## src/rtl/bt_stack_ctrl.sv

```systemverilog
// bt_stack_ctrl: backtracking call-stack controller for the inexact-match
// search engine. Holds recursion frames {position, i, z, k, l}, issues the
// top frame to the ex path and applies each ex decision as pop/push/update.
// Optional feature: define BT_HIT_CNT_EN to build the saturating hit counter;
// without it hit_count is tied to zero.
module bt_stack_ctrl #(
  parameter int DEPTH = 16
) (
  input  logic                       clk,
  input  logic                       rst_n,
  input  logic                       start,
  input  logic [7:0]                 i0,
  input  logic [7:0]                 z0,
  input  logic [7:0]                 k0,
  input  logic [7:0]                 l0,
  output logic                       ex_req,
  output logic [4:0]                 ex_position,
  output logic [7:0]                 ex_i,
  output logic [7:0]                 ex_z,
  output logic [7:0]                 ex_k,
  output logic [7:0]                 ex_l,
  input  logic                       res_valid,
  input  logic                       over_1,
  input  logic                       over_2,
  input  logic                       finish,
  input  logic                       en_new_position,
  input  logic                       new_call,
  input  logic [4:0]                 new_position,
  input  logic [7:0]                 i_new,
  input  logic [7:0]                 z_new,
  input  logic [7:0]                 k_new,
  input  logic [7:0]                 l_new,
  output logic                       busy,
  output logic                       done,
  output logic                       err,
  output logic                       hit_valid,
  output logic [7:0]                 hit_k,
  output logic [7:0]                 hit_l,
  output logic [15:0]                hit_count,
  output logic [$clog2(DEPTH+1)-1:0] depth
);

  localparam int SPW = $clog2(DEPTH + 1);
  localparam int AW  = (DEPTH > 1) ? $clog2(DEPTH) : 1;

  // Position code of a freshly created frame (shared with the engine's config).
  localparam logic [4:0] NONE = 5'd0;

  typedef enum logic [2:0] {
    S_IDLE   = 3'd0,
    S_ISSUE  = 3'd1,
    S_WAIT   = 3'd2,
    S_UPDATE = 3'd3,
    S_DONE   = 3'd4,
    S_ERROR  = 3'd5
  } state_t;

  state_t          state_q, state_d;
  logic [SPW-1:0]  sp_q, sp_d;
  logic [36:0]     frames_q [DEPTH];
  logic [36:0]     ex_frame_q, ex_frame_d;
  logic            ex_req_q, ex_req_d;
  logic            busy_q, busy_d;
  logic            done_q, done_d;
  logic            err_q, err_d;
  logic            hit_valid_q, hit_valid_d;
  logic [7:0]      hit_k_q, hit_k_d;
  logic [7:0]      hit_l_q, hit_l_d;

  // Decision latched at the res_valid edge, consumed in UPDATE.
  logic            dec_pop_q, dec_pop_d;
  logic            dec_push_q, dec_push_d;
  logic            dec_upd_q, dec_upd_d;
  logic [4:0]      dec_pos_q, dec_pos_d;
  logic [31:0]     dec_frame_q, dec_frame_d;

  logic            wr_root;
  logic            wr_push;
  logic            wr_pos;
  logic            launch;
  logic [36:0]     top_frame;
  logic [36:0]     below_frame;

  // Top frame is entry sp-1; the frame that becomes top after a pop is sp-2.
  assign top_frame   = frames_q[AW'(sp_q - SPW'(1))];
  assign below_frame = frames_q[AW'(sp_q - SPW'(2))];

  assign launch = start && ((state_q == S_IDLE) || (state_q == S_DONE) ||
                            (state_q == S_ERROR));

  // Next-state and registered-output computation for the whole controller.
  always_comb begin
    state_d     = state_q;
    sp_d        = sp_q;
    ex_frame_d  = ex_frame_q;
    ex_req_d    = 1'b0;
    done_d      = 1'b0;
    hit_valid_d = 1'b0;
    busy_d      = busy_q;
    err_d       = err_q;
    hit_k_d     = hit_k_q;
    hit_l_d     = hit_l_q;
    dec_pop_d   = dec_pop_q;
    dec_push_d  = dec_push_q;
    dec_upd_d   = dec_upd_q;
    dec_pos_d   = dec_pos_q;
    dec_frame_d = dec_frame_q;
    wr_root     = 1'b0;
    wr_push     = 1'b0;
    wr_pos      = 1'b0;

    case (state_q)
      S_IDLE, S_DONE, S_ERROR: begin
        if (launch) begin
          wr_root    = 1'b1;
          sp_d       = SPW'(1);
          err_d      = 1'b0;
          busy_d     = 1'b1;
          ex_req_d   = 1'b1;
          ex_frame_d = {NONE, i0, z0, k0, l0};
          state_d    = S_ISSUE;
        end else if (state_q == S_DONE) begin
          state_d = S_IDLE;
        end
      end

      S_ISSUE: begin
        state_d = S_WAIT;
      end

      S_WAIT: begin
        if (res_valid) begin
          dec_pop_d   = over_1 | over_2 | finish;
          dec_push_d  = new_call;
          dec_upd_d   = en_new_position;
          dec_pos_d   = new_position;
          dec_frame_d = {i_new, z_new, k_new, l_new};
          // over_2 reports the frame being popped as a hit.
          if (over_2) begin
            hit_valid_d = 1'b1;
            hit_k_d     = top_frame[15:8];
            hit_l_d     = top_frame[7:0];
          end
          state_d = S_UPDATE;
        end
      end

      S_UPDATE: begin
        if (dec_pop_q) begin
          sp_d = sp_q - SPW'(1);
          if (sp_q == SPW'(1)) begin
            busy_d  = 1'b0;
            done_d  = 1'b1;
            state_d = S_DONE;
          end else begin
            ex_req_d   = 1'b1;
            ex_frame_d = below_frame;
            state_d    = S_ISSUE;
          end
        end else if (dec_push_q) begin
          if (sp_q == SPW'(DEPTH)) begin
            // Overflow: stack untouched, search abandoned.
            err_d   = 1'b1;
            busy_d  = 1'b0;
            state_d = S_ERROR;
          end else begin
            wr_push    = 1'b1;
            wr_pos     = dec_upd_q;
            sp_d       = sp_q + SPW'(1);
            ex_req_d   = 1'b1;
            ex_frame_d = {NONE, dec_frame_q};
            state_d    = S_ISSUE;
          end
        end else begin
          wr_pos   = dec_upd_q;
          ex_req_d = 1'b1;
          if (dec_upd_q) begin
            ex_frame_d = {dec_pos_q, top_frame[31:0]};
          end else begin
            ex_frame_d = top_frame;
          end
          state_d = S_ISSUE;
        end
      end

      default: begin
        state_d = S_IDLE;
      end
    endcase
  end

  // Controller state and registered outputs.
  always_ff @(posedge clk) begin
    if (!rst_n) begin
      state_q     <= S_IDLE;
      sp_q        <= '0;
      ex_frame_q  <= '0;
      ex_req_q    <= 1'b0;
      busy_q      <= 1'b0;
      done_q      <= 1'b0;
      err_q       <= 1'b0;
      hit_valid_q <= 1'b0;
      hit_k_q     <= 8'd0;
      hit_l_q     <= 8'd0;
      dec_pop_q   <= 1'b0;
      dec_push_q  <= 1'b0;
      dec_upd_q   <= 1'b0;
      dec_pos_q   <= 5'd0;
      dec_frame_q <= 32'd0;
    end else begin
      state_q     <= state_d;
      sp_q        <= sp_d;
      ex_frame_q  <= ex_frame_d;
      ex_req_q    <= ex_req_d;
      busy_q      <= busy_d;
      done_q      <= done_d;
      err_q       <= err_d;
      hit_valid_q <= hit_valid_d;
      hit_k_q     <= hit_k_d;
      hit_l_q     <= hit_l_d;
      dec_pop_q   <= dec_pop_d;
      dec_push_q  <= dec_push_d;
      dec_upd_q   <= dec_upd_d;
      dec_pos_q   <= dec_pos_d;
      dec_frame_q <= dec_frame_d;
    end
  end

  // Frame storage: root load on launch, push into entry sp, position rewrite of entry sp-1.
  always_ff @(posedge clk) begin
    for (int e = 0; e < DEPTH; e++) begin
      if (wr_root && (e == 0)) begin
        frames_q[e] <= {NONE, i0, z0, k0, l0};
      end else begin
        if (wr_push && (sp_q == SPW'(e))) begin
          frames_q[e] <= {NONE, dec_frame_q};
        end
        if (wr_pos && (sp_q == SPW'(e + 1))) begin
          frames_q[e][36:32] <= dec_pos_q;
        end
      end
    end
  end

`ifdef BT_HIT_CNT_EN
  logic [15:0] hit_cnt_q, hit_cnt_d;

  // Saturating hit counter, cleared on every launch.
  always_comb begin
    hit_cnt_d = hit_cnt_q;
    if (launch) begin
      hit_cnt_d = 16'd0;
    end else if (hit_valid_d && (hit_cnt_q != 16'hFFFF)) begin
      hit_cnt_d = hit_cnt_q + 16'd1;
    end
  end

  // Hit counter register.
  always_ff @(posedge clk) begin
    if (!rst_n) begin
      hit_cnt_q <= 16'd0;
    end else begin
      hit_cnt_q <= hit_cnt_d;
    end
  end

  assign hit_count = hit_cnt_q;
`else
  assign hit_count = 16'd0;
`endif

  assign ex_req      = ex_req_q;
  assign ex_position = ex_frame_q[36:32];
  assign ex_i        = ex_frame_q[31:24];
  assign ex_z        = ex_frame_q[23:16];
  assign ex_k        = ex_frame_q[15:8];
  assign ex_l        = ex_frame_q[7:0];
  assign busy        = busy_q;
  assign done        = done_q;
  assign err         = err_q;
  assign hit_valid   = hit_valid_q;
  assign hit_k       = hit_k_q;
  assign hit_l       = hit_l_q;
  assign depth       = sp_q;

endmodule

```

## config.mk

```make
export PLATFORM = asap7
export DESIGN_NAME = bt_stack_ctrl
export DESIGN_NICKNAME = d
export VERILOG_FILES = /design/src/rtl/bt_stack_ctrl.sv
export SDC_FILE = /design/constraint.sdc
export NUM_CORES = 1
export LEC_CHECK = 0
export ABC_CLOCK_PERIOD_IN_PS = 340
export BUFFER_PORTS_ARGS = -buffer_cell BUFx2_ASAP7_75t_R
export CAP_MARGIN = 40
export CORE_ASPECT_RATIO = 0.6
export CORE_MARGIN = 2
export CORE_UTILIZATION = 33
export CORNER = BC
export CTS_CLUSTER_SIZE = 8
export DETAILED_ROUTE_END_ITERATION = 7
export PLACE_DENSITY = 0.46
export RECOVER_POWER = 100
export SYNTH_ARGS = -nofsm -noshare
export SYNTH_HDL_FRONTEND = slang
export SYNTH_SLANG_ARGS = --single-unit
```

## constraint.sdc

```tcl
# times in ps, capacitances in fF
create_clock -name clk -period 340 [get_ports clk]
set_clock_uncertainty 5 [all_clocks]
set_input_delay 85 -clock clk [delete_from_list [all_inputs] [get_ports clk]]
set_output_delay 85 -clock clk [all_outputs]
set_load 1 [all_outputs]
```

==> results by group, run 1 <==
Yosys
  – Post-synth top area share: 35.01%
  – Sequential-to-total area share from yosys stat: 35.01%
  – Cells after synthesis: 4726
  – Yosys top cell by area: DFFHQNx1
  – Most area-consuming cells after synthesis: DFFHQNx1, NAND2x1, OA211x2
  – Flops & latches, synth: 698
  – Avg Inst Size Synth: 0.1230 um2
  – Synth cell types: 41
  – Ys Warns: 1
  – Area of the mapped netlist: 581.3 um2

Clock network
  – Clock Tree Root: BUFx16f
  – Clk Latency, worst-skew pair: 89 ps
  – Clk buf depth: 3
  – H-tree levels: 3
  – CTS tree: done
  – Inserted Clock Buffers: 97
  – Clock transition at path regs: 9 ps
  – Num Clock Sinks: 698

Hold path
  – Hold Path Class: in -> reg
  – Hold path start: z_new[5]

Detailed routing
  – TritonRoute pass-1 iters: 6
  – Initial DRC Count: 1140
  – Antenna-violating nets left: 0
  – M4 wire len: 3.012 mm
  – Via density: 9.332
  – Top sig layer: M7
  – Detailed-route DRC error count: 0
  – M2 wire length: 9.963 mm
  – Wire length on M3: 8.773 mm
  – WL/cell: 4.294 um
  – WL final: 22.12 mm
  – Vias post-DR: 48070

Timing
  – Worst setup margin: -17.79 ps
  – Max Fclk: 2795 MHz
  – Tmin final: 357.8 ps
  – Max-slew headroom: 32.52%
  – # setup viols final: 8
  – Fin. Hold Viols: 0
  – Final period util: 105.2%
  – Unrepaired setup endpoints after global routing: yes
  – Final Max Slew Viols: 0
  – Slew @ Worst Pin: 215.9 ps
  – Final TNS setup: -94.35 ps

Worst setup path
  – Crit path DAT: 422 ps
  – CP startpoint kind: register
  – Data required time of the worst path: 404 ps
  – CP endpoint kind: register
  – Critical path class: reg -> reg
  – Reg2Reg Launch Point: depth[0]
  – Worst Path Max Fanout: 122
  – R2R setup slack: -18 ps
  – Setup crit start: depth[0]

Final layout
  – Final instance area: 643.5 um2
  – Ant diodes: 0
  – Filler cells: 8259
  – Final nets: 4856
  – Post-layout util: 37.01%
  – Commonest non-fill, non-tap cells in the layout: DFFHQNx1, NAND2x1, OA21x2
  – Most common cell after layout, fill and taps aside: DFFHQNx1
  – Area grow syn2layout: 10.70%
  – Share of layout cells above drive strength 1: 40.86%

Placement
  – Worst slack, placed: 26.89 ps
  – Dpl cell area: 594.8 um2
  – Post-DP HPWL: 14.71 mm
  – GP Congestion: 0.5969
  – I/O Buffers: 140

Power
  – Logic pwr share: 18.4%
  – Pwr Total: 10910 uW
  – Part of the power in the clock network: 50.1%
  – Worst VDD drop: 8.094 mV
  – Static leakage: 0.5157 uW
  – Pwr/cell area: 16960 mW/mm2
  – P_sw: 2724 uW
  – Switching share of total power: 24.97%
  – Cell internal pwr: 8187 uW
  – Seq pwr share: 31.5%

Status
  – Violated checks: setup timing
  – Status: complete, but fails checks

Global route
  – First-pass GRT wire length: 29.47 mm
  – Remaining global-route overflow: 0
  – Largest net degree at the start of global routing: 136
  – Gr usage total: 11.83%
  – Vias in the first global route: 37940

Die
  – Die width: 58.18 um
  – I/O pin count: 157
  – Core ar.: 0.001738 mm2
  – Starting Density: 33.44%
  – Rows: 119
  – Die area: 0.002124 mm2
  – Die height: 36.51 um

Run
  – Number of max-cap violations: 0
-- critical path: stages (launching register included) --
cell,delay (ps)
DFFHQNx3,52
BUFx4f,23
BUFx24,24
BUFx16f,26
OA211x2,60
OR3x1,29
AO33x2,32
OR5x1,32
AND3x2,14
-- state kept, by name (all words and copies together) (netlist names) --
register     cells
busy             1
dec_frame_q     32
dec_pop_q        1
dec_pos_q        5
dec_push_q       1
dec_upd_q        1
depth            5
done             1
err              1
ex_frame_q      37
ex_req           1
frames_q       592
hit_k            8
hit_l            8
hit_valid        1
state_q          3
-- through the flow --
step | cells | hold slack, ps
2_1_floorplan | 4741 | 28.98
3_3_place_gp | 5001 | 30.79
3_5_place_dp | 5001 | 30.50
4_1_cts | 5138 | 0.4047
5_1_grt | 5151 | 6.914
6_report | 5151 | 15.42
-- layout make-up --
class | count | area, um2 | area share, %
Sequential cell | 698 | 203.6 | 31.64
Clock buffer | 107 | 43.77 | 6.802
Clock inverter | 6 | 1.414 | 0.2198
Tie cell | 16 | 0.6998 | 0.1088
Inverter | 359 | 15.82 | 2.458
Tap cell | 359 | 10.47 | 1.627
Timing Repair Buffer | 439 | 43.01 | 6.684
Multi-Input combinational cell | 3167 | 324.7 | 50.46
-- cells by family after synthesis --
logic type | after synthesis | synth area share [%]
XOR/XNOR | 9 | 0.2483
other | 1 | 0.007525
flip-flops | 698 | 35.01
buffers and inverters | 860 | 9.168
AO/OA/AOI/OAI | 1653 | 32.55
AND/OR/NAND/NOR | 1505 | 23.01
-- what timing repair did --
action                                 4_1_cts  5_1_grt
hold buffers                                23        0
cloned                                       0        1
setup buffers                                1       11
endpoints found under the hold margin       23        0
gates resized for setup                      2        8
setup endpoints to repair                    2       10
pin swaps                                    0        7
-- Yosys cell counts (all sizes together) --
cell type	count
AO221	34
AO33	19
NOR2	75
BUF	501
NAND2	617
AO32	31
OR4	9
AND2	361
OAI21	131
AND3	86
OA222	69
AO222	2
OR3	259
OAI22	9
AOI211	11
AND5	1
XNOR2	7
AND4	28
XOR2	2
OA22	15
DFFHQN	698
INV	359
OR2	38
OA211	411
NAND3	5
AO21	149
NOR3	5
AOI22	11
AOI21	293
AO22	6
OA21	461
TIELO	1
OA33	1
OR5	21
-- power groups by stage --
stage | combinational [uW] | sequential [uW] | clock (uW)
after global routing | 2060 | 3440 | 5610
after global placement | 1960 | 3530 | 0
final | 2010 | 3440 | 5460
after floorplan | 1580 | 3450 | 0
after detailed placement | 1960 | 3520 | 0
after CTS | 1970 | 3440 | 5480
-- layer usage --
metal  GRT usage (%)  vias to the layer above
M1                 -                    16430
M2             31.55                    27680
M3             19.53                     3637
M4             5.870                      320
M5             1.415                        6
M6                 0                        2
M7                 0                        -
-- path summary, 6_finish.rpt --
kind                      to  cells past startpoint
max            ex_frame_q[1]                      8
min          dec_frame_q[21]                      2
max reg2reg    ex_frame_q[1]                      8
min reg2reg  frames_q[1][36]                      1
(Power assumes the default switching activity.)
==> run 2, diff against run 1 <==
--- a/config.mk
+++ b/config.mk
@@ -12,10 +12,12 @@
 export CORE_MARGIN = 2
 export CORE_UTILIZATION = 33
 export CORNER = BC
+export CTS_BUF_LIST = BUFx4_ASAP7_75t_R BUFx8_ASAP7_75t_R BUFx16f_ASAP7_75t_R
 export CTS_CLUSTER_SIZE = 8
 export DETAILED_ROUTE_END_ITERATION = 7
 export PLACE_DENSITY = 0.46
 export RECOVER_POWER = 100
+export SKIP_CTS_REPAIR_TIMING = 1
 export SYNTH_ARGS = -nofsm -noshare
 export SYNTH_HDL_FRONTEND = slang
 export SYNTH_SLANG_ARGS = --single-unit
==> results by group, run 2 (same netlist as run 1, synthesis figures left out) <==
Status
  – Status: complete, but fails checks
  – Violated checks: setup timing

Power
  – Static leakage: 0.5020 uW
  – P_sw: 2718 uW
  – Pwr Total: 9705 uW
  – Switching share of total power: 28.01%
  – Cell internal pwr: 6986 uW
  – Seq pwr share: 35.5%
  – Part of the power in the clock network: 43.8%
  – Pwr/cell area: 15390 mW/mm2
  – Worst VDD drop: 6.858 mV
  – Logic pwr share: 20.6%

Global route
  – Gr usage total: 11.82%
  – Vias in the first global route: 37850
  – Remaining global-route overflow: 0
  – First-pass GRT wire length: 29.44 mm
  – Largest net degree at the start of global routing: 136

Clock network
  – Num Clock Sinks: 698
  – Clk buf depth: 3
  – Clock Tree Root: BUFx16f
  – H-tree levels: 3
  – Inserted Clock Buffers: 97
  – Clock transition at path regs: 8 ps
  – CTS tree: done
  – Clk Latency, worst-skew pair: 82 ps

Worst setup path
  – Data required time of the worst path: 402 ps
  – CP startpoint kind: register
  – Worst Path Max Fanout: 122
  – R2R setup slack: -7 ps
  – Critical path class: reg -> reg
  – Reg2Reg Launch Point: depth[0]
  – Worst R2R End: ex_frame_q[33]
  – Reg2Reg Depth: 9
  – CP endpoint kind: register
  – Setup crit start: depth[0]
  – Crit path DAT: 409 ps

Final layout
  – Final nets: 4837
  – Commonest non-fill, non-tap cells in the layout: DFFHQNx1, NAND2x1, OA21x2
  – Area grow syn2layout: 8.498%
  – Biggest regs: frames_q: 592 flops, ex_frame_q: 37 flops, dec_frame_q: 32 flops
  – Largest register FFs: 592
  – Post-layout util: 36.28%
  – Filler cells: 8325
  – Share of layout cells above drive strength 1: 40.60%
  – Most common cell after layout, fill and taps aside: DFFHQNx1
  – Biggest register: frames_q
  – Ant diodes: 0
  – Final instance area: 630.7 um2

Hold path
  – Hold Path Class: in -> reg
  – WHS Endpoint: dec_frame_q[10]
  – Hold path start: k_new[2]
  – Worst Hold Depth: 2

Detailed routing
  – Via density: 9.368
  – TritonRoute pass-1 iters: 6
  – WL final: 22.15 mm
  – Detailed-route DRC error count: 0
  – Antenna-violating nets left: 0
  – WL/cell: 4.316 um
  – Vias post-DR: 48080
  – Initial DRC Count: 1115

Timing
  – # setup viols final: 8
  – Worst setup margin: -6.723 ps
  – Slew @ Worst Pin: 212.2 ps
  – Max Fclk: 2884 MHz
  – Fin. Hold Viols: 0
  – Unrepaired setup endpoints after global routing: no
  – Final Max Slew Viols: 0
  – Tmin final: 346.7 ps
  – Final period util: 102.0%
  – Max-slew headroom: 33.70%
  – Final TNS setup: -24.75 ps

Placement
  – Post-DP HPWL: 14.71 mm
  – Dpl cell area: 594.8 um2
  – GP Congestion: 0.5969
  – Worst slack, placed: 26.89 ps
  – I/O Buffers: 140

Die
  – Die width: 58.18 um
  – I/O pin count: 157
  – Die area: 0.002124 mm2
  – Starting Density: 33.44%
  – Rows: 119
  – Die height: 36.51 um
  – Core ar.: 0.001738 mm2

Run
  – Number of max-cap violations: 0
## run 2: worst max-delay path by stage
stage                      to  slack, ps  cells after the start
5_1_grt        ex_frame_q[10]        0.4                     12
2_1_floorplan  ex_frame_q[30]         79                     11
3_5_place_dp    ex_frame_q[6]         27                      7
6_report       ex_frame_q[33]         -7                      9
3_3_place_gp    ex_frame_q[6]         29                      7
4_1_cts              depth[2]         -4                      3
## run 2: power by group through the flow
stage,clock network [uW],logic [uW],registers [uW]
after global routing,4390,2060,3450
after floorplan,0,1580,3450
after detailed placement,0,1960,3520
after CTS,4270,1960,3450
final,4250,2000,3450
after global placement,0,1960,3530
## run 2: stage by stage
step,instances,hold slack (ps)
after CTS,5114,-3.083
after floorplan,4741,28.98
after global placement,5001,30.79
after detailed placement,5001,30.50
after global routing,5132,11.09
final,5132,18.98
## run 2: cell type report
class | instances | area [um2] | area share, %
multi-input cells | 3167 | 324.7 | 51.49
flip-flops and latches | 698 | 203.6 | 32.28
repair buffers | 420 | 41.45 | 6.572
clock buffers | 107 | 32.57 | 5.164
inverters | 359 | 15.80 | 2.506
well taps | 359 | 10.47 | 1.660
clock inverters | 6 | 1.414 | 0.2242
tie cells | 16 | 0.6998 | 0.1110
## run 2: metal layers
| layer | vias up | global-route usage (%) | wire, um | share of wire (%) |
|---|---|---|---|---|
| M4 | 356 | 5.896 | 3067 | 14 |
| M6 | 0 | 0 | 1 | 0.0045 |
| M3 | 3789 | 19.46 | 8759 | 40 |
| M5 | 10 | 1.450 | 377 | 1.7 |
| M7 | - | 0 | 0 | 0 |
| M2 | 27530 | 31.53 | 9945 | 45 |
| M1 | 16390 | - | - | - |
## run 2: critical path: stages, from the launching register on
cell	delay, ps
DFFHQNx3	51
BUFx6f	19
BUFx24	23
BUFx16f	27
OA211x2	60
OR3x1	22
AND3x1	16
OR3x1	20
OA211x2	27
OR3x1	21
